The PDK used here is ASAP7 with modified .lib files: the timing, capacitance and power values were changed, while the .lef, .gds and wire RC files are unchanged. All results below are for the modified .lib, and differ from what the original PDK gives.

`config.mk`:
```
export PLATFORM = asap7
export DESIGN_NAME = alu_seq
export DESIGN_NICKNAME = d
export VERILOG_FILES = /design/src/rtl/alu_seq.sv
export SDC_FILE = /design/constraint.sdc
export NUM_CORES = 1
export LEC_CHECK = 0
export ABC_CLOCK_PERIOD_IN_PS = 570
export BUFFER_PORTS_ARGS = -buffer_cell BUFx2_ASAP7_75t_R
export CAP_MARGIN = 20
export CORE_UTILIZATION = 40
export CORNER = TC
export CTS_BUF_LIST = BUFx4_ASAP7_75t_R BUFx8_ASAP7_75t_R
export DETAILED_ROUTE_END_ITERATION = 7
export GPL_TIMING_DRIVEN = 0
export PLACE_DENSITY = 0.64
export SYNTH_ARGS = -nofsm -noshare
export SYNTH_HDL_FRONTEND = slang
export SYNTH_SLANG_ARGS = --single-unit
export TC_NLDM_LIB_FILES = /design/modified/asap7sc7p5t_AO_RVT_TT_nldm_211120.lib /design/modified/asap7sc7p5t_INVBUF_RVT_TT_nldm_220122.lib /design/modified/asap7sc7p5t_OA_RVT_TT_nldm_211120.lib /design/modified/asap7sc7p5t_SIMPLE_RVT_TT_nldm_211120.lib /design/modified/asap7sc7p5t_SEQ_RVT_TT_nldm_220123.lib
```
`constraint.sdc`:
```
# times in ps, capacitances in fF
create_clock -name clk -period 570 [get_ports clk]
set_clock_uncertainty 15 [all_clocks]
set_input_delay 85.5 -clock clk [delete_from_list [all_inputs] [get_ports clk]]
set_output_delay 85.5 -clock clk [all_outputs]
set_load 10 [all_outputs]
```
`src/rtl/alu_seq.sv`:
```
// Registered ALU with valid/ready handshakes on both sides and an optional
// iterative shift-add multiplier; results are held until the consumer takes them.
module alu_seq #(
    parameter int unsigned WIDTH  = 4,
    parameter bit          MUL_EN = 1'b1
) (
    input  logic             clk,
    input  logic             rst,
    input  logic             in_valid,
    output logic             in_ready,
    input  logic [WIDTH-1:0] a,
    input  logic [WIDTH-1:0] b,
    input  logic [2:0]       op,
    output logic             out_valid,
    input  logic             out_ready,
    output logic [WIDTH-1:0] c,
    output logic             co,
    output logic             zf,
    output logic             busy
);

    localparam int unsigned    CntW    = (WIDTH > 1) ? $clog2(WIDTH) : 1;
    localparam logic [CntW-1:0] CntLast = CntW'(WIDTH - 1);

    typedef enum logic [1:0] {StIdle, StMul, StDone} state_e;

    state_e               r_state, w_state_next;
    logic [2*WIDTH-1:0]   r_mcand, w_mcand_next;
    logic [WIDTH-1:0]     r_mplier, w_mplier_next;
    logic [2*WIDTH-1:0]   r_acc, w_acc_next;
    logic [CntW-1:0]      r_cnt, w_cnt_next;
    logic [WIDTH-1:0]     r_c, w_c_next;
    logic                 r_co, w_co_next;
    logic                 r_zf, w_zf_next;

    logic [WIDTH-1:0]     w_alu_c;
    logic                 w_alu_co;
    logic [2*WIDTH-1:0]   w_step;
    logic                 w_is_mul;

    // Single-cycle ops; op 110 lands here only when the multiplier is disabled.
    always_comb begin
        w_alu_c  = '0;
        w_alu_co = 1'b0;
        case (op)
            3'b000: w_alu_c = ~a;
            3'b001: w_alu_c = a & b;
            3'b010: w_alu_c = a | b;
            3'b011: w_alu_c = a ^ b;
            3'b100: {w_alu_co, w_alu_c} = {1'b0, a} + {1'b0, b};
            3'b101: begin
                w_alu_c  = a - b;
                w_alu_co = (a < b);
            end
            3'b110: w_alu_c = '0;
            3'b111: w_alu_c = '0;
            default: w_alu_c = '0;
        endcase
    end

    assign w_is_mul = MUL_EN && (op == 3'b110);
    assign w_step   = r_acc + (r_mplier[0] ? r_mcand : '0);

    always_comb begin
        w_state_next  = r_state;
        w_mcand_next  = r_mcand;
        w_mplier_next = r_mplier;
        w_acc_next    = r_acc;
        w_cnt_next    = r_cnt;
        w_c_next      = r_c;
        w_co_next     = r_co;
        w_zf_next     = r_zf;
        case (r_state)
            StIdle: begin
                if (in_valid) begin
                    if (w_is_mul) begin
                        w_mcand_next  = {{WIDTH{1'b0}}, a};
                        w_mplier_next = b;
                        w_acc_next    = '0;
                        w_cnt_next    = '0;
                        w_state_next  = StMul;
                    end else begin
                        w_c_next     = w_alu_c;
                        w_co_next    = w_alu_co;
                        w_zf_next    = (w_alu_c == '0);
                        w_state_next = StDone;
                    end
                end
            end
            StMul: begin
                w_acc_next    = w_step;
                w_mcand_next  = r_mcand << 1;
                w_mplier_next = r_mplier >> 1;
                w_cnt_next    = r_cnt + 1'b1;
                if (r_cnt == CntLast) begin
                    w_c_next     = w_step[WIDTH-1:0];
                    w_co_next    = |w_step[2*WIDTH-1:WIDTH];
                    w_zf_next    = (w_step[WIDTH-1:0] == '0);
                    w_state_next = StDone;
                end
            end
            StDone: begin
                if (out_ready) begin
                    w_state_next = StIdle;
                end
            end
            default: w_state_next = StIdle;
        endcase
    end

    always_ff @(posedge clk) begin
        if (rst) begin
            r_state  <= StIdle;
            r_mcand  <= '0;
            r_mplier <= '0;
            r_acc    <= '0;
            r_cnt    <= '0;
            r_c      <= '0;
            r_co     <= 1'b0;
            r_zf     <= 1'b1;
        end else begin
            r_state  <= w_state_next;
            r_mcand  <= w_mcand_next;
            r_mplier <= w_mplier_next;
            r_acc    <= w_acc_next;
            r_cnt    <= w_cnt_next;
            r_c      <= w_c_next;
            r_co     <= w_co_next;
            r_zf     <= w_zf_next;
        end
    end

    assign in_ready  = (r_state == StIdle);
    assign out_valid = (r_state == StDone);
    assign busy      = (r_state == StMul);
    assign c         = r_c;
    assign co        = r_co;
    assign zf        = r_zf;

endmodule

```
`asap7_excerpts/config.mk`:
```
# From asap7/config.mk (excerpt)
# The design's config.mk overrides what is set with ?=.
export DONT_USE_CELLS          = *x1p*_ASAP7* *xp*_ASAP7*
export DONT_USE_CELLS          += SDF* ICG*
export IO_PLACER_H             ?= M4
export IO_PLACER_V             ?= M5
export MIN_ROUTING_LAYER       ?= M2
export MIN_CLK_ROUTING_LAYER   ?= M4
export MAX_ROUTING_LAYER       ?= M7
```
`asap7_excerpts/tech.lef`:
```
# From asap7/lef/asap7_tech_1x_201209.lef (excerpt)
LAYER M2
  TYPE ROUTING ;
  DIRECTION HORIZONTAL ;
  WIDTH 0.018 ;
  PITCH 0.045 0.036 ;
END M2
LAYER M3
  TYPE ROUTING ;
  DIRECTION VERTICAL ;
  PITCH 0.036 ;
  WIDTH 0.018 ;
END M3
LAYER M4
  TYPE ROUTING ;
  DIRECTION HORIZONTAL ;
  PITCH 0.048 ;
  WIDTH 0.024 ;
END M4
LAYER M5
  TYPE ROUTING ;
  DIRECTION VERTICAL ;
  PITCH 0.048 ;
  WIDTH 0.024 ;
END M5
LAYER M6
  TYPE ROUTING ;
  DIRECTION HORIZONTAL ;
  PITCH 0.064 ;
  WIDTH 0.032 ;
END M6
LAYER M7
  TYPE ROUTING ;
  DIRECTION VERTICAL ;
  PITCH 0.064 ;
  WIDTH 0.032 ;
  TYPE ROUTING ;
  DIRECTION VERTICAL ;
END M7
# From asap7/lef/asap7sc7p5t_28_R_1x_220121a.lef (excerpt)
SITE asap7sc7p5t
  CLASS CORE ;
  SIZE 0.054 BY 0.270 ;
END asap7sc7p5t
```
`asap7_excerpts/setRC.tcl`:
```
# From asap7/setRC.tcl (excerpt)
# Resistance in kohm and capacitance in fF, per um of wire. Final timing uses extracted values instead.
set_layer_rc -layer M2 -resistance 4.62311E-02 -capacitance 1.84542E-01
set_layer_rc -layer M3 -resistance 3.63251E-02 -capacitance 1.53955E-01
set_layer_rc -layer M4 -resistance 2.03083E-02 -capacitance 1.89434E-01
set_layer_rc -layer M5 -resistance 1.93005E-02 -capacitance 1.71593E-01
set_layer_rc -layer M6 -resistance 1.18619E-02 -capacitance 1.76146E-01
set_layer_rc -layer M7 -resistance 1.25311E-02 -capacitance 1.47030E-01
set_wire_rc -signal -resistance 3.23151E-02 -capacitance 1.73323E-01
set_wire_rc -clock -resistance 5.13971E-02 -capacitance 1.44549E-01
```
`asap7_excerpts/modified/cells.lib`:
```
/* modified .lib: these are not the original PDK's values */
/* Excerpt of the modified library that the flow read. It holds, for a selection of cell families,
   the type with the most instances after synthesis of the first run. Some cells of the worst setup
   path after synthesis of the first run are included. Delay tables are given for some arcs of that
   path, cut to the rows and columns near its slews and loads. Of an arc's conditions, only those
   that set its delay on the path are kept. The other tables are samples, cut to their first index
   points. Units and nominal conditions, the same in each file, are given once. Other cells,
   attributes and tables are omitted. */
/* /design/modified/asap7sc7p5t_AO_RVT_TT_nldm_211120.lib (modified) */
library (asap7sc7p5t_AO_RVT_TT_nldm_211120) {
  delay_model : table_lookup;
  capacitive_load_unit (1,ff);
  leakage_power_unit : "1pW";
  time_unit : "1ps";
  voltage_unit : "1V";
  input_threshold_pct_fall : 50;
  input_threshold_pct_rise : 50;
  nom_voltage : 0.7;
  output_threshold_pct_fall : 50;
  output_threshold_pct_rise : 50;
  slew_lower_threshold_pct_fall : 10;
  slew_lower_threshold_pct_rise : 10;
  slew_upper_threshold_pct_fall : 90;
  slew_upper_threshold_pct_rise : 90;
  lu_table_template (delay_template_7x7_x1) {
    variable_1 : input_net_transition;
    variable_2 : total_output_net_capacitance;
  }
  cell (AO21x1_ASAP7_75t_R) {
    area : 0.08748;
    leakage_power () {
      value : 99.4931;
    }
    pin (Y) {
      direction : output;
      function : "(A1 * A2) + (B)";
    }
    pin (A1) {
      direction : input;
      capacitance : 0.644989;
    }
    pin (A2) {
      direction : input;
      capacitance : 0.661223;
    }
    pin (B) {
      direction : input;
      capacitance : 0.662055;
    }
  }
  cell (AOI22x1_ASAP7_75t_R) {
    area : 0.1458;
    pin (Y) {
      direction : output;
      function : "(!A1 * !B1) + (!A1 * !B2) + (!A2 * !B1) + (!A2 * !B2)";
      timing () {
        related_pin : "B2";
        timing_sense : negative_unate;
        timing_type : combinational;
        when : "(!A1 * A2 * B1)";
        cell_rise (delay_template_7x7_x1) {
          index_1 ("10, 20");
          index_2 ("0.72, 1.44");
          values ( \
            "16.2105, 19.748", \
            "19.2112, 22.8427" \
          );
        }
      }
    }
    pin (A1) {
      direction : input;
      capacitance : 1.24265;
    }
    pin (A2) {
      direction : input;
      capacitance : 1.39835;
    }
    pin (B1) {
      direction : input;
      capacitance : 1.13385;
    }
    pin (B2) {
      direction : input;
      capacitance : 1.30077;
    }
  }
}
/* /design/modified/asap7sc7p5t_INVBUF_RVT_TT_nldm_220122.lib (modified) */
library (asap7sc7p5t_INVBUF_RVT_TT_nldm_211120) {
  lu_table_template (delay_template_7x7_x1) {
    variable_1 : input_net_transition;
    variable_2 : total_output_net_capacitance;
  }
  cell (BUFx2_ASAP7_75t_R) {
    area : 0.0729;
    leakage_power () {
      value : 107.777;
    }
    pin (Y) {
      direction : output;
      function : "A";
    }
    pin (A) {
      direction : input;
      capacitance : 0.544965;
    }
  }
  cell (BUFx4f_ASAP7_75t_R) {
    area : 0.11664;
    pin (Y) {
      direction : output;
      function : "A";
      timing () {
        related_pin : "A";
        timing_sense : positive_unate;
        timing_type : combinational;
        cell_fall (delay_template_7x7_x1) {
          index_1 ("40, 80");
          index_2 ("2.88, 5.76, 11.52");
          values ( \
            "26.8163, 29.7005, 34.5822", \
            "34.6446, 37.7288, 42.7586" \
          );
        }
      }
    }
    pin (A) {
      direction : input;
      capacitance : 1.02427;
    }
  }
  cell (INVx1_ASAP7_75t_R) {
    area : 0.04374;
    leakage_power () {
      value : 25.5794;
    }
    pin (Y) {
      direction : output;
      function : "!A";
      timing () {
        related_pin : "A";
        timing_sense : negative_unate;
        timing_type : combinational;
        cell_rise (delay_template_7x7_x1) {
          index_1 ("5, 10");
          index_2 ("0.72, 1.44");
          values ( \
            "6.76901, 9.64443", \
            "8.52537, 11.3836" \
          );
        }
      }
    }
    pin (A) {
      direction : input;
      capacitance : 0.675722;
    }
  }
}
/* /design/modified/asap7sc7p5t_OA_RVT_TT_nldm_211120.lib (modified) */
library (asap7sc7p5t_OA_RVT_TT_nldm_211120) {
  lu_table_template (delay_template_7x7_x1) {
    variable_1 : input_net_transition;
    variable_2 : total_output_net_capacitance;
  }
  cell (OA21x2_ASAP7_75t_R) {
    area : 0.10206;
    leakage_power () {
      value : 94.2457;
    }
    pin (Y) {
      direction : output;
      function : "(A1 * B) + (A2 * B)";
    }
    pin (A1) {
      direction : input;
      capacitance : 0.576871;
    }
    pin (A2) {
      direction : input;
      capacitance : 0.608287;
    }
    pin (B) {
      direction : input;
      capacitance : 0.59556;
    }
  }
  cell (OA222x2_ASAP7_75t_R) {
    area : 0.17496;
    pin (Y) {
      direction : output;
      function : "(A1 * B1 * C1) + (A1 * B1 * C2) + (A1 * B2 * C1) + (A1 * B2 * C2) + (A2 * B1 * C1) + (A2 * B1 * C2) + (A2 * B2 * C1) + (A2 * B2 * C2)";
      timing () {
        related_pin : "B1";
        timing_sense : positive_unate;
        timing_type : combinational;
        when : "(!A1 * A2 * !B2 * !C1 * C2)";
        cell_fall (delay_template_7x7_x1) {
          index_1 ("10, 20");
          index_2 ("1.44, 2.88, 5.76");
          values ( \
            "35.5336, 40.1026, 47.3763", \
            "38.8944, 43.4549, 50.7161" \
          );
        }
      }
    }
    pin (A1) {
      direction : input;
      capacitance : 0.612634;
    }
    pin (A2) {
      direction : input;
      capacitance : 0.567247;
    }
    pin (B1) {
      direction : input;
      capacitance : 0.566381;
    }
    pin (B2) {
      direction : input;
      capacitance : 0.518868;
    }
    pin (C1) {
      direction : input;
      capacitance : 0.570421;
    }
    pin (C2) {
      direction : input;
      capacitance : 0.535794;
    }
  }
}
/* /design/modified/asap7sc7p5t_SIMPLE_RVT_TT_nldm_211120.lib (modified) */
library (asap7sc7p5t_SIMPLE_RVT_TT_nldm_211120) {
  lu_table_template (delay_template_7x7_x1) {
    variable_1 : input_net_transition;
    variable_2 : total_output_net_capacitance;
  }
  power_lut_template (power_template_7x7_x1) {
    variable_1 : input_transition_time;
    variable_2 : total_output_net_capacitance;
  }
  cell (AND2x2_ASAP7_75t_R) {
    area : 0.08748;
    leakage_power () {
      value : 116.833;
    }
    pin (Y) {
      direction : output;
      function : "(A * B)";
    }
    pin (A) {
      direction : input;
      capacitance : 0.45916;
    }
    pin (B) {
      direction : input;
      capacitance : 0.500006;
    }
  }
  cell (AND3x1_ASAP7_75t_R) {
    area : 0.08748;
    pin (Y) {
      direction : output;
      function : "(A * B * C)";
      timing () {
        related_pin : "C";
        timing_sense : positive_unate;
        timing_type : combinational;
        cell_fall (delay_template_7x7_x1) {
          index_1 ("10, 20");
          index_2 ("0.72, 1.44");
          values ( \
            "15.5244, 17.9737", \
            "18.6478, 21.0899" \
          );
        }
      }
    }
    pin (A) {
      direction : input;
      capacitance : 0.560267;
    }
    pin (B) {
      direction : input;
      capacitance : 0.525364;
    }
    pin (C) {
      direction : input;
      capacitance : 0.524675;
    }
  }
  cell (FAx1_ASAP7_75t_R) {
    area : 0.20412;
    leakage_power () {
      value : 112.46;
    }
    pin (CON) {
      direction : output;
      function : "(!A * !B) + (!A * !CI) + (!B * !CI)";
      timing () {
        related_pin : "B";
        timing_sense : negative_unate;
        timing_type : combinational;
        when : "(A * !CI)";
        cell_fall (delay_template_7x7_x1) {
          index_1 ("10, 20, 40");
          index_2 ("1.44, 2.88, 5.76");
          values ( \
            "25.4003, 35.2446, 54.6865", \
            "29.2365, 39.1732, 58.677", \
            "36.6411, 46.7661, 66.4395" \
          );
        }
      }
    }
    pin (SN) {
      direction : output;
      function : "(A * B * !CI) + (A * !B * CI) + (!A * B * CI) + (!A * !B * !CI)";
    }
    pin (A) {
      direction : input;
      capacitance : 1.46157;
    }
    pin (B) {
      direction : input;
      capacitance : 1.59737;
    }
    pin (CI) {
      direction : input;
      capacitance : 1.19557;
    }
  }
  cell (NAND2x1_ASAP7_75t_R) {
    area : 0.08748;
    leakage_power () {
      value : 46.5301;
    }
    pin (Y) {
      direction : output;
      function : "(!A) + (!B)";
      timing () {
        related_pin : "B";
        timing_sense : negative_unate;
        timing_type : combinational;
        cell_rise (delay_template_7x7_x1) {
          index_1 ("5, 10, 20");
          index_2 ("0.72, 1.44");
          values ( \
            "12.7127, 17.3387", \
            "15.3446, 19.8846", \
            "20.0957, 25.3376" \
          );
        }
      }
    }
    pin (A) {
      direction : input;
      capacitance : 0.792146;
    }
    pin (B) {
      direction : input;
      capacitance : 0.792265;
    }
  }
  cell (NOR2x1_ASAP7_75t_R) {
    area : 0.08748;
    leakage_power () {
      value : 77.139;
    }
    pin (Y) {
      direction : output;
      function : "(!A * !B)";
      timing () {
        related_pin : "A";
        timing_sense : negative_unate;
        timing_type : combinational;
        cell_rise (delay_template_7x7_x1) {
          index_1 ("20, 40, 80");
          index_2 ("0.72, 1.44, 2.88");
          values ( \
            "17.7898, 22.0395, 29.5834", \
            "22.0891, 27.2084, 36.1032", \
            "27.5225, 34.3104, 45.4978" \
          );
        }
      }
    }
    pin (A) {
      direction : input;
      capacitance : 0.841142;
    }
    pin (B) {
      direction : input;
      capacitance : 0.854431;
    }
  }
  cell (OR3x1_ASAP7_75t_R) {
    area : 0.08748;
    leakage_power () {
      value : 81.0049;
    }
    pin (Y) {
      direction : output;
      function : "(A) + (B) + (C)";
      timing () {
        related_pin : "A";
        timing_sense : positive_unate;
        timing_type : combinational;
        cell_rise (delay_template_7x7_x1) {
          index_1 ("5, 10, 20");
          index_2 ("0.72, 1.44, 2.88");
          values ( \
            "14.9013, 18.3288, 24.8424", \
            "16.778, 20.1991, 26.723", \
            "19.998, 23.4274, 29.9584" \
          );
        }
      }
      internal_power () {
        related_pin : "C";
        rise_power (power_template_7x7_x1) {
          index_1 ("5, 10, 20");
          index_2 ("0.72, 1.44, 2.88");
          values ( \
            "0.0685849, 0.0714544, 0.0739302", \
            "0.0660561, 0.0688723, 0.0717973", \
            "0.0634241, 0.0656262, 0.0680327" \
          );
        }
      }
    }
    pin (A) {
      direction : input;
      capacitance : 0.514613;
    }
    pin (B) {
      direction : input;
      capacitance : 0.481164;
    }
    pin (C) {
      direction : input;
      capacitance : 0.481413;
    }
  }
  cell (XNOR2x2_ASAP7_75t_R) {
    area : 0.16038;
    leakage_power () {
      value : 134.826;
    }
    pin (Y) {
      direction : output;
      function : "(A * B) + (!A * !B)";
      timing () {
        related_pin : "A";
        timing_sense : negative_unate;
        timing_type : combinational;
        when : "!B";
        cell_fall (delay_template_7x7_x1) {
          index_1 ("10, 20, 40, 80");
          index_2 ("1.44, 2.88, 5.76");
          values ( \
            "30.4725, 33.5951, 38.6882", \
            "33.1437, 36.2532, 41.3512", \
            "37.1523, 40.2659, 45.3704", \
            "42.7637, 45.8655, 50.9578" \
          );
        }
      }
      internal_power () {
        related_pin : "B";
        when : "!A";
        rise_power (power_template_7x7_x1) {
          index_1 ("5, 10");
          index_2 ("1.44, 2.88");
          values ( \
            "0.430928, 0.437826", \
            "0.427444, 0.434056" \
          );
        }
      }
    }
    pin (A) {
      direction : input;
      capacitance : 0.982382;
    }
    pin (B) {
      direction : input;
      capacitance : 0.949751;
    }
  }
}
/* /design/modified/asap7sc7p5t_SEQ_RVT_TT_nldm_220123.lib (modified) */
library (asap7sc7p5t_SEQ_RVT_TT_nldm_220123) {
  lu_table_template (delay_template_7x7) {
    variable_1 : input_net_transition;
    variable_2 : total_output_net_capacitance;
  }
  power_lut_template (passive_power_template_7x1) {
    variable_1 : input_transition_time;
  }
  cell (DFFHQNx1_ASAP7_75t_R) {
    area : 0.2916;
    leakage_power () {
      value : 165.411;
    }
    pin (QN) {
      direction : output;
      function : "IQN";
      timing () {
        related_pin : "CLK";
        timing_sense : non_unate;
        timing_type : rising_edge;
        cell_fall (delay_template_7x7) {
          index_1 ("5, 10");
          index_2 ("1.44, 2.88, 5.76, 11.52");
          values ( \
            "51.1354, 59.5343, 72.0849, 92.9228", \
            "52.8902, 61.2899, 73.8409, 94.6737" \
          );
        }
      }
    }
    pin (CLK) {
      direction : input;
      capacitance : 0.422515;
      internal_power () {
        when : "(!D * !QN)";
        fall_power (passive_power_template_7x1) {
          index_1 ("5, 10, 20");
          values ( \
            "0.447593, 0.444916, 0.440315" \
          );
        }
      }
    }
    pin (D) {
      direction : input;
      capacitance : 0.497352;
    }
    ff (IQN,IQNN) {
      clocked_on : "CLK";
      next_state : "!D";
    }
  }
}
```
The following results are with the modified .lib, not the original.
# Word-level counts from Yosys, hierarchy flattened
# Cells that the tools add are included.
totals:
  regBits: 30
  latch_bits: 0
  ramBits: 0
  rom_bits: 0
  output_inout_bits: 9
  n_memories: 0
classes:
  addsub: 4
  mul: 0
  div: 0
  n_lt_le_gt_ge: 1
  n_eq_ne: 15
  n_shift: 0
  muxes: 32
  n_bitwise: 4
  n_reduce_logical: 10
op_table:
  columns: ["op", "n"]
  rows:
  - ["8-bit two-way mux", 5]
  - ["8-bit case mux with 2 select lines", 2]
  - ["4-bit case mux with 7 select lines", 1]
  - ["4-bit two-way mux", 5]
  - ["4-bit case mux with 2 select lines", 2]
  - ["3-bit == test, second input constant", 4]
  - ["2-bit two-way mux", 6]
  - ["8-bit adder", 1]
  - ["4-bit logical NOT", 2]
  - ["3-bit by 2-bit == test with 1-bit output, second input constant", 2]
  - ["1-bit two-way mux", 6]
  - ["2-bit by 1-bit inequality test with 1-bit output, second input constant", 3]
  - ["1-bit case mux with 2 select lines", 3]
  - ["2-bit case mux with 3 select lines", 1]
  - ["3-bit AND reduction", 2]
  - ["4-bit by 4-bit adder with 5-bit output", 1]
  - ["4-bit bitwise AND", 1]
  - ["2-bit == test, second input constant", 2]
  - ["4-bit < comparator", 1]
  - ["2-bit inequality test, second input constant", 2]
  - ["4-bit inverter", 1]
  - ["4-bit bitwise OR", 1]
  - ["2-bit case mux with 2 select lines", 1]
  - ["4-bit AND reduction", 1]
  - ["other kinds (10)", 10]

# Longest topological paths before layout
# Gate-level depths: netlist of the first run.
logic_depth:
  ltp_word: 7
  depth_mapped: 12
  depth_no_buf: 12

# Worst setup path after synthesis of the first run
# No wires, ideal clock.
synth_timing:
  kind: "reg2reg"
  start: "register r_mplier[0]"
  end: "register r_co (netlist: co)"
  setup_time_ps: 21.4
  arrival_ps: 397.8
  required_ps: 533.6
  setup_slack_ps: 135.9
  stages_incl_launch_ff: 12
  n_path_buf: 2
  cell_sequence: "DFFHQNx1 -> BUFx4f -> BUFx2 -> NOR2x1 -> FAx1 -> OA21x2 -> OA222x2 -> OA211x2 -> NAND2x1 -> XNOR2x2 -> AND3x1 -> AOI22x1"
synth_between:
  elab_chain_len: 5
synth_lines:
  columns: ["item", "line", "source"]
  rows:
  - ["start, declared", "29", "logic [WIDTH-1:0] r_mplier, w_mplier_next;"]
  - ["start signal, assigned", "124", "r_mplier <= w_mplier_next;"]
  - ["8-bit two-way mux", "62", "assign w_step = r_acc + (r_mplier[0] ? r_mcand : '0);"]
  - ["8-bit adder", "62", null]
  - ["4-bit OR reduction", "97", "w_co_next = |w_step[2*WIDTH-1:WIDTH];"]
  - ["1-bit two-way mux", "95", "if (r_cnt == CntLast) begin"]
  - ["1-bit case mux with 2 select lines", "73", "case (r_state)"]
  - ["end signal, assigned", "128", "r_co <= w_co_next;"]
  - ["end, declared", "33", "logic r_co, w_co_next;"]
# No other way between the ends. The select of a mux whose other input is x is not followed.
# A chain may end at the register's enable or synchronous reset.

# Worst setup path after layout of the first run
# Ends and elaborated chain as after synthesis.

# Use of the excerpt's cells after synthesis of the first run
synth_cell_usage:
  columns: ["cell_type", "n", "area_um2"]
  rows:
  - ["DFFHQNx1", 30, 8.748]
  - ["INVx1", 30, 1.312]
  - ["OR3x1", 27, 2.362]
  - ["OA21x2", 20, 2.041]
  - ["AO21x1", 18, 1.575]
  - ["NOR2x1", 16, 1.400]
  - ["XNOR2x2", 15, 2.406]
  - ["NAND2x1", 15, 1.312]
  - ["BUFx2", 13, 0.948]
  - ["AND2x2", 12, 1.050]
  - ["AND3x1", 8, 0.700]
  - ["FAx1", 5, 1.021]
  - ["BUFx4f", 2, 0.233]
  - ["OA222x2", 1, 0.175]
  - ["AOI22x1", 1, 0.146]
  - ["other types (18)", 75, 9.287]
  - ["all cells", 288, 34.715]

# Slew, load and delay along the worst setup path after synthesis of the first run
# No wires, ideal clock.
synth_launch:
  kind: "reg2reg"
  launch_clock_arrival_ps: 0.0
synth_arcs:
  columns: ["cell_type", "arc", "edge_in_out", "input_transition_ps", "fanout", "output_load_fF", "arc_delay_ps"]
  rows:
  - ["DFFHQNx1", "CLK -> QN", "rise -> fall", 0.0, 5, 5.20, 67.9]
  - ["BUFx4f", "A -> Y", "fall -> fall", 50.1, 10, 5.82, 31.8]
  - ["BUFx2", "A -> Y", "fall -> fall", 14.5, 10, 6.56, 28.9]
  - ["NOR2x1", "A -> Y", "fall -> rise", 24.2, 1, 1.60, 24.0]
  - ["FAx1", "B -> CON", "rise -> fall", 34.7, 4, 2.57, 42.6]
  - ["OA21x2", "A2 -> Y", "fall -> fall", 56.7, 1, 0.56, 40.3]
  - ["OA222x2", "B1 -> Y", "fall -> fall", 11.2, 3, 2.14, 38.2]
  - ["OA211x2", "A1 -> Y", "fall -> fall", 18.1, 1, 0.79, 37.3]
  - ["NAND2x1", "B -> Y", "fall -> rise", 15.1, 1, 0.98, 19.5]
  - ["XNOR2x2", "A -> Y", "rise -> fall", 24.4, 2, 1.53, 34.2]
  - ["AND3x1", "C -> Y", "fall -> fall", 10.6, 1, 1.30, 17.7]
  - ["AOI22x1", "B2 -> Y", "fall -> rise", 11.0, 1, 0.50, 15.4]
synth_path_end:
  arrival_ps: 397.8
  required_ps: 533.6
  setup_slack_ps: 135.9

The following results are with the modified .lib, not the original.
==> qor.yml, run 1 <==
p_per_area_nw_per_um2: 3420
drt-total-wl_um: 676
period_share: 0.805
worstPathRequired_ps: 597
vias: 2491
clk_latency_ps: 49
ys_seq_elements: 30
worstSetupEndpointType: "flip-flop"
synth.avg_cell_area_um2: 0.121
final_cell_area_um2: 38.9
grt_pass1_wl_um: 1130
finalSetupViolCount: 0
path_clk_slew_ps: 18
final_layout_size_suffix_gt1_frac: 0.416
grt_max_degree: 11
max_freq_mhz: 2180
switchingPower_uw: 45.8
hold_buffers: 0
critPathSlowestCell: "DFFHQNx1"
critPathTopFamily: "compound AO/OA/AOI/OAI gates"
sequentialPowerShare: 0.401
leakage_uw: 0.0245
place_area_um2: 38.1
rsz0062_at_grt: "false"
via_per_inst: 6.50
critPathArrivalTime_ps: 486
total_power_uw: 133
cts_buffers: 5
antenna_left: 0
dp_hpwl_um: 520
path_class: "reg2reg"
crit_path_max_incr_delay_ps: 77
worstMarginPinSlew_ps: 91.4
cts_setup_buffers: 0
die_x_um: 11.3
ir_drop_v: 0.000915
dieArea_um2: 128
layout.nets: 334
drc_errors: 0
crit_chain: "BUFx4f, BUFx2, NOR2x1, FAx1, OA21x2, OA222x2, OA211x2, NAND2x1, XNOR2x2, AND3x1, AOI22x1"
wire_per_inst_um: 1.77
syn-num-nets: 308
combPwrFrac: 0.283
areaGrowthSynthToFinish_pct: 12.1
drv_cap: 0
cts_tree: "built"
row_count: 34
gp_congestion: 0.524
worst_setup_path_start_kind: "flip-flop"
cts_root_buffer: "BUFx4"
netSwitchingFraction: 0.344
worstPathMaxFanout: 10
p_int_uw: 87.3
firstDrtPassIters: 4
gr-total-overflow: 0
cts_resized: 0
post-route-min-period_ps: 459
maxSlewViolCount: 0
tns_ps: 0
worst_slack_ps: 111
post-place-ws_ps: 109
synth_flop_cell: "DFFHQNx1"
ios: 24
clock-sinks: 30
hold_violations: 0
ys_async_sr_fraction: 0
fillers: 424
worst-path-buf-inv: 2
syn_area_um2: 34.7
pwr-share-clk: 0.315
io_buffers: 19
track_usage: 0.0687
initial_utilization: 0.407
relSlewSlack: 0.714
grt_pass1_vias: 2413
drt_iter0_drc: 57
fin_hold_ws_ps: 46.7
synth_cell_types: 33
coreArea_um2: 85.3
synth_cells: 288
ctsHtreeMaxLevel: 2
dieHeight_um: 11.3
ys_warn_count: 1
cts_max_path_buffers: 2
hp-class: "reg2reg"
diodes: 0
ys_seq_area_frac: 0.252
status: "completed"
synthesized netlist by cell type (3+ instances only):
master,instances,area share
AO21x1,18,0.045
BUFx2,13,0.027
XNOR2x2,15,0.069
INVx1,30,0.038
MAJx2,3,0.011
AOI21x1,12,0.040
AND2x2,12,0.030
OA22x2,3,0.013
AOI211x1,9,0.045
OR3x1,27,0.068
AND3x1,8,0.020
OR2x2,12,0.030
OAI21x1,3,0.010
NOR2x1,16,0.040
AND4x1,4,0.012
XOR2x2,3,0.014
DFFHQNx1,30,0.25
FAx1,5,0.029
BUFx3,5,0.013
OA21x2,20,0.059
OA211x2,12,0.040
NAND2x1,15,0.038
power groups by stage:
| stage | Clock [µW] | Sequential, µW | Combinational, µW |
|---|---|---|---|
| after global placement | 0 | 55.2 | 37.7 |
| after CTS | 42.9 | 53.5 | 38.0 |
| after global routing | 44.7 | 53.6 | 39.6 |
| after floorplan | 0 | 54.9 | 31.1 |
| after detailed placement | 0 | 55.2 | 37.9 |
| final | 42.0 | 53.5 | 37.7 |
sequential cells by signal (all words and copies together), names as in the netlist:
signal,cells
r_acc,8
r_mcand,8
c,4
r_mplier,4
r_cnt,2
r_state,2
co,1
zf,1
logic make-up (layout without fill, tap and decap cells):
family,after synthesis,count (layout),share of synthesized area
AOI/OAI and AO/OA,83,83,0.279
xor gates and xnor gates,19,19,0.0882
adders and majority gates,8,8,0.0407
buffers and inverters,51,78,0.0869
DFF,30,30,0.252
and+or+nand+nor,97,97,0.253
path summary, 6_finish.rpt:
path / from / end / slack [ps] / depth (start not counted)
max reg2reg: r_mplier[0]$_SDFFE_PP0P_ / co$_SDFFE_PP0P_ / 111 / 11
max: r_mplier[0]$_SDFFE_PP0P_ / co$_SDFFE_PP0P_ / 111 / 11
min reg2reg: r_mplier[2]$_SDFFE_PP0P_ / r_mplier[1]$_SDFFE_PP0P_ / 47 / 1
min: r_mplier[2]$_SDFFE_PP0P_ / r_mplier[1]$_SDFFE_PP0P_ / 47 / 1
metrics by stage:
step,instances,util
after detailed placement,375,0.447
final,383,0.457
after global placement,375,0.447
after CTS,383,0.457
after global routing,383,0.457
after floorplan,288,-
worst register-to-register path, stage delays in order, from the launching register on:
cell and delay (ps):
DFFHQNx1 77, BUFx4f 33, BUFx2 34, NOR2x1 31
FAx1 58, OA21x2 42, OA222x2 43, OA211x2 34
NAND2x1 15, XNOR2x2 29, AND3x1 26, AOI22x1 16
per-layer routing:
layer,routed length (µm),up-vias,GRT usage
M1,-,1022,-
M2,277,1357,0.160
M3,330,95,0.138
M4,48,17,0.0177
M5,20,0,0.0183
M6,0,0,0
M7,0,-,0
layout by cell type, fill, tap and decap left out, drive strengths merged, types with 2 or more instances in the layout:
cell    instances
OR2            12
XOR2            3
AOI21          12
OA22            3
INV            32
NAND2          15
OA21           20
AOI211          9
MAJ             3
DFFHQN         30
OAI21           3
BUF            46
AND4            4
FA              5
OA211          12
OR3            27
XNOR2          16
AO21           18
AND2           12
OAI22           2
AND3            8
NOR2           16
cell type report:
cell class | instances | area (µm²) | area share
Timing Repair Buffer | 19 | 1.39 | 0.0356
Clock inverter | 1 | 0.0583 | 0.00150
Inverter | 31 | 1.40 | 0.0360
Multi-Input combinational cell | 207 | 22.9 | 0.590
Sequential cell | 30 | 8.75 | 0.225
Clock buffer | 7 | 0.787 | 0.0202
Buffer | 20 | 1.62 | 0.0416
Tap cell | 68 | 1.98 | 0.0509
Power figures use the tool's default switching activity.
==> inputs of run 2 (changes only) <==
--- a/config.mk
+++ b/config.mk
@@ -5,7 +5,7 @@
 export SDC_FILE = /design/constraint.sdc
 export NUM_CORES = 1
 export LEC_CHECK = 0
-export ABC_CLOCK_PERIOD_IN_PS = 570
+export ABC_CLOCK_PERIOD_IN_PS = 440
 export BUFFER_PORTS_ARGS = -buffer_cell BUFx2_ASAP7_75t_R
 export CAP_MARGIN = 20
 export CORE_UTILIZATION = 40
==> constraint.sdc (replaced) <==
# times in ps, capacitances in fF
create_clock -name clk -period 440 [get_ports clk]
set_clock_uncertainty 15 [all_clocks]
set_input_delay 66 -clock clk [delete_from_list [all_inputs] [get_ports clk]]
set_output_delay 66 -clock clk [all_outputs]
set_load 10 [all_outputs]
The following results are with the modified .lib, not the original.
==> run 2 against run 1 <==
  * Register-to-register slack worse by 73 ps
  * Die area stayed put
  * Count of clock-buffer cells in the layout stayed put
  * Global-route usage barely moved
  * First-iteration DRC count increased by 5.3%
  * Critical path type is now reg2out
==> qor.yml, run 2 (synthesized netlist as in run 1, its figures left out) <==
grt_pass1_vias: 2419
worstPathRequired_ps: 359
cts_max_path_buffers: 2
gr-total-overflow: 0
dp_hpwl_um: 520
hold_violations: 0
final_layout_size_suffix_gt1_frac: 0.426
hold_buffers: 0
layout_common_cells: "BUFx2 (31), INVx1 (30), DFFHQNx1 (29)"
critPathSlowestCell: "DFFHQNx1"
via_per_inst: 6.44
rsz0062_at_grt: "false"
tns_ps: 0
grt_max_degree: 11
p_per_area_nw_per_um2: 4400
clock-sinks: 30
die_x_um: 11.3
min-delay-start: "rst"
path_class: "reg2out"
wire_per_inst_um: 1.73
dr.max_layer_used: "M5"
period_share: 0.942
ctsHtreeMaxLevel: 2
r2r-start: "r_mplier[0]$_SDFFE_PP0P_"
clk_latency_ps: 49
vias: 2478
utilization: 0.460
worstPathMaxFanout: 10
worst_setup_path_start_kind: "flip-flop"
track_usage: 0.0688
ios: 24
fin_hold_ws_ps: 36.8
gp_congestion: 0.524
areaGrowthSynthToFinish_pct: 12.9
maxSlewViolCount: 0
worstSetupEndpointType: "output port"
hold_end: "r_acc[4]$_SDFFE_PP0P_"
worstReg2RegEnd: "co$_SDFFE_PP0P_"
drc_errors: 0
row_count: 34
dieArea_um2: 128
coreArea_um2: 85.3
crit_path_max_incr_delay_ps: 72
initial_utilization: 0.407
layout.nets: 336
worstMarginPinSlew_ps: 81.2
reg2reg_slack_ps: 38
finalSetupViolCount: 0
status: "completed"
leakage_uw: 0.0250
diodes: 0
cp_common_cell: "BUFx2"
dieHeight_um: 11.3
r2r_cells: 10
hp-class: "in2reg"
final_cell_area_um2: 39.2
firstDrtPassIters: 3
cts_tree: "built"
drt_iter0_drc: 60
ir_drop_v: 0.00119
path_clk_slew_ps: 18
post-route-min-period_ps: 415
max_freq_mhz: 2410
layout_commonest_cell: "BUFx2"
cts_buffers: 5
relSlewSlack: 0.746
crit_chain: "INVx1, NAND2x1, INVx1, BUFx2, BUFx2, BUFx2"
total_power_uw: 173
drv_cap: 0
critPathArrivalTime_ps: 334
io_buffers: 19
antenna_left: 0
grt_pass1_wl_um: 1130
drt-total-wl_um: 667
place_area_um2: 38.1
largestRegisters: "r_acc x8, r_mcand x8"
min_path_cells: 3
wl_m3_um: 325
cts_root_buffer: "BUFx4"
wl_m2_um: 278
wl_m4_um: 43
[run 2: changes by cell type in the layout (fill, tap and decap cells not counted)]
cell / previous run / this run
BUFx3: 5 / 8
BUFx2: 32 / 31
DFFHQNx1: 30 / 29
DFFHQNx2: 0 / 1
NOR2x1: 16 / 15
NOR2x2: 0 / 1
[run 2: power breakdown]
part / total, µW / leakage [µW] / switching, µW / internal [µW]
combinational: 49.1 / 0.0194 / 30.4 / 18.7
clock: 54.3 / 0.000780 / 26.2 / 28.1
sequential: 69.1 / 0.00480 / 2.63 / 66.5
[run 2: final cells by class]
| class | count | area, µm² |
|---|---|---|
| fill | 428 | 46.1 |
| multi-input combinational | 207 | 23.0 |
| sequential | 30 | 8.76 |
| tap | 68 | 1.98 |
| timing repair buffer | 22 | 1.65 |
| buffer | 19 | 1.55 |
| inverter | 31 | 1.40 |
| clock buffer | 7 | 0.787 |
| clock inverter | 1 | 0.0583 |
[run 2: how the worst max path moves through the flow]
stage	start	endpoint	slack, ps	cells past startpoint
after global routing	r_state[0]$_SDFFE_PP0P_	busy	11	6
after global placement	r_mplier[0]$_SDFFE_PP0P_	co$_SDFFE_PP0P_	-21	11
after detailed placement	r_mplier[0]$_SDFFE_PP0P_	co$_SDFFE_PP0P_	-21	11
after CTS	r_mplier[0]$_SDFFE_PP0P_	co$_SDFFE_PP0P_	11	11
after floorplan	r_mplier[0]$_SDFFE_PP0P_	co$_SDFFE_PP0P_	6	11
final	r_state[0]$_SDFFE_PP0P_	busy	25	6
[run 2: worst max-delay path, delay by kind of cell, from the launching register on]
| family | cells | cell delay [ps] |
|---|---|---|
| buffers and inverters | 5 | 162 |
| flip-flops | 1 | 72 |
| AND/OR/NAND/NOR | 1 | 45 |
[run 2: metal layers]
metal / up-vias / GRT usage
M1: 1027 / -
M2: 1347 / 0.160
M3: 85 / 0.139
M4: 19 / 0.0177
M5: 0 / 0.0183
M6: 0 / 0
M7: - / 0
[run 2: metrics by stage]
step	cells	worst slack, ps
3_3_place_gp	375	-20.8
6_report	385	25.5
2_1_floorplan	288	5.88
4_1_cts	385	10.9
5_1_grt	385	10.7
3_5_place_dp	375	-20.5
[run 2: timing repair]
action / in CTS / in global routing
setup buffers: 2 / 1
pin swaps: 1 / 3
gates resized for setup: 1 / 1
gates cloned: 0 / 0
setup endpoints to repair: 2 / 2
==> inputs of run 3 (changes only) <==
--- a/config.mk
+++ b/config.mk
@@ -8,6 +8,7 @@
 export ABC_CLOCK_PERIOD_IN_PS = 440
 export BUFFER_PORTS_ARGS = -buffer_cell BUFx2_ASAP7_75t_R
 export CAP_MARGIN = 20
+export CORE_MARGIN = 0.75
 export CORE_UTILIZATION = 40
 export CORNER = TC
 export CTS_BUF_LIST = BUFx4_ASAP7_75t_R BUFx8_ASAP7_75t_R
The following results are with the modified .lib, not the original.
==> run 3 against run 2 <==
  * Die area fell by 8.6%
  * Sequential share of layout area about the same
  * Global-route usage increased by 0.47 points
  * Maximum frequency is 0.56% lower
  * Worst setup slack worse by 2.3 ps
  * Largest cell class unchanged
  * Wire length fell by 0.90%
  * Via count is 0.28% higher
  * Critical endpoint unchanged
  * Largest power group unchanged
  * Critical path type unchanged
  * Sequential cell count is the same
  * Non-clock buffer count did not move
  * Cell count unchanged
  * Power is 0.11% higher
==> qor.yml, run 3 (synthesized netlist as in run 1, its figures left out) <==
row_count: 34
drt_iter0_drc: 27
layout.nets: 336
worst_setup_path_start_kind: "flip-flop"
path_clk_slew_ps: 18
cts_buffers: 5
ios: 24
drt-total-wl_um: 661
track_usage: 0.0735
final_layout_size_suffix_gt1_frac: 0.423
hold_buffers: 0
cp-endpoint: "busy"
post-place-ws_ps: -21.2
max_freq_mhz: 2400
die_x_um: 10.8
ir_drop_v: 0.00125
worst_slack_ps: 23.2
rsz0062_at_grt: "false"
initial_utilization: 0.407
clk_latency_ps: 49
startpoint: "r_state[0]$_SDFFE_PP0P_"
maxSlewViolCount: 0
hp-class: "in2reg"
areaGrowthSynthToFinish_pct: 12.7
cts_root_buffer: "BUFx4"
p_per_area_nw_per_um2: 4410
leakage_uw: 0.0249
tns_ps: 0
dieArea_um2: 117
worstMarginPinSlew_ps: 80.9
post-route-min-period_ps: 417
wl_m3_um: 322
grt_max_degree: 11
dieHeight_um: 10.8
gr-total-overflow: 0
via_per_inst: 6.45
dp_hpwl_um: 506
ctsHtreeMaxLevel: 2
wire_per_inst_um: 1.72
critPathArrivalTime_ps: 336
wl_m2_um: 283
layout_commonest_cell: "BUFx2"
coreArea_um2: 85.3
path_class: "reg2out"
largestRegisters: "r_acc x8, r_mcand x8"
hold_violations: 0
reg2reg_slack_ps: 37
cts_tree: "built"
relSlewSlack: 0.747
drv_cap: 0
worstPathMaxFanout: 10
layout_common_cells: "BUFx2 (31), INVx1 (30), DFFHQNx1 (29)"
vias: 2485
fillers: 468
io_buffers: 19
worstReg2RegEnd: "co$_SDFFE_PP0P_"
stdcell_count: 385
r2r_cells: 10
placed_cells: 375
diodes: 0
worstSetupEndpointType: "output port"
r2r-start: "r_mplier[0]$_SDFFE_PP0P_"
cts_max_path_buffers: 2
utilization: 0.459
antenna_left: 0
worstPathRequired_ps: 359
status: "completed"
gp_congestion: 0.531
drc_errors: 0
period_share: 0.947
finalSetupViolCount: 0
clock-sinks: 30
grt_pass1_vias: 2296
wl_m4_um: 41
firstDrtPassIters: 4
grt_pass1_wl_um: 1080
[run 3: changes by cell type in the layout (fill, tap and decap cells not counted)]
cell / change
NOR2x1: +1
NOR2x2: -1
[run 3: per-stage QoR]
step | instance area (µm²) | hold slack [ps] | power, µW
finish | 39.1 | 37.1 | 173
CTS | 39.1 | 36.3 | 174
floorplan | 34.7 | 45.6 | 111
global placement | 38.1 | 47.2 | 120
global route | 39.1 | 36.6 | 179
detailed placement | 38.1 | 47.6 | 121
[run 3: where the power goes]
group | leakage, µW | switching (µW) | internal, µW
Clock | 0.000780 | 26.4 | 28.1
Sequential | 0.00480 | 2.66 | 66.5
Combinational | 0.0194 | 30.4 | 18.6
[run 3: how the worst min path moves through the flow]
stage                        startpoint                        to  cells after the start
6_report                            rst     r_acc[4]$_SDFFE_PP0P_                      3
3_5_place_dp   r_mplier[2]$_SDFFE_PP0P_  r_mplier[1]$_SDFFE_PP0P_                      1
4_1_cts                             rst     r_acc[4]$_SDFFE_PP0P_                      3
5_1_grt                             rst     r_acc[4]$_SDFFE_PP0P_                      3
2_1_floorplan  r_mplier[1]$_SDFFE_PP0P_  r_mplier[0]$_SDFFE_PP0P_                      1
3_3_place_gp   r_mplier[2]$_SDFFE_PP0P_  r_mplier[1]$_SDFFE_PP0P_                      1
[run 3: final cells by class]
| type | instances | area [µm²] | share of cell area |
|---|---|---|---|
| Inverter | 31 | 1.40 | 0.0358 |
| Multi-Input combinational cell | 207 | 22.9 | 0.586 |
| Clock inverter | 1 | 0.0583 | 0.00149 |
| Timing Repair Buffer | 22 | 1.65 | 0.0421 |
| Clock buffer | 7 | 0.787 | 0.0201 |
| Tap cell | 68 | 1.98 | 0.0507 |
| Sequential cell | 30 | 8.76 | 0.224 |
| Buffer | 19 | 1.55 | 0.0395 |
[run 3: timing repair]
action / in CTS / in global routing
endpoints found under the setup margin: 2 / 2
gates resized for setup: 1 / 0
pin swaps: 1 / 2
setup buffers: 2 / 1
[run 3: worst max-delay path, stage by stage, from the launching register on]
cell and delay (ps):
DFFHQNx1 72, INVx1 26, NAND2x1 46, INVx1 23
BUFx2 35, BUFx2 38, BUFx2 42
[run 3: per-layer routing]
| layer | global-route usage | part of all wire |
|---|---|---|
| M2 | 0.178 | 0.43 |
| M3 | 0.146 | 0.49 |
| M4 | 0.0150 | 0.062 |
| M5 | 0.0163 | 0.020 |
| M6 | 0 | 0 |
| M7 | 0 | 0 |
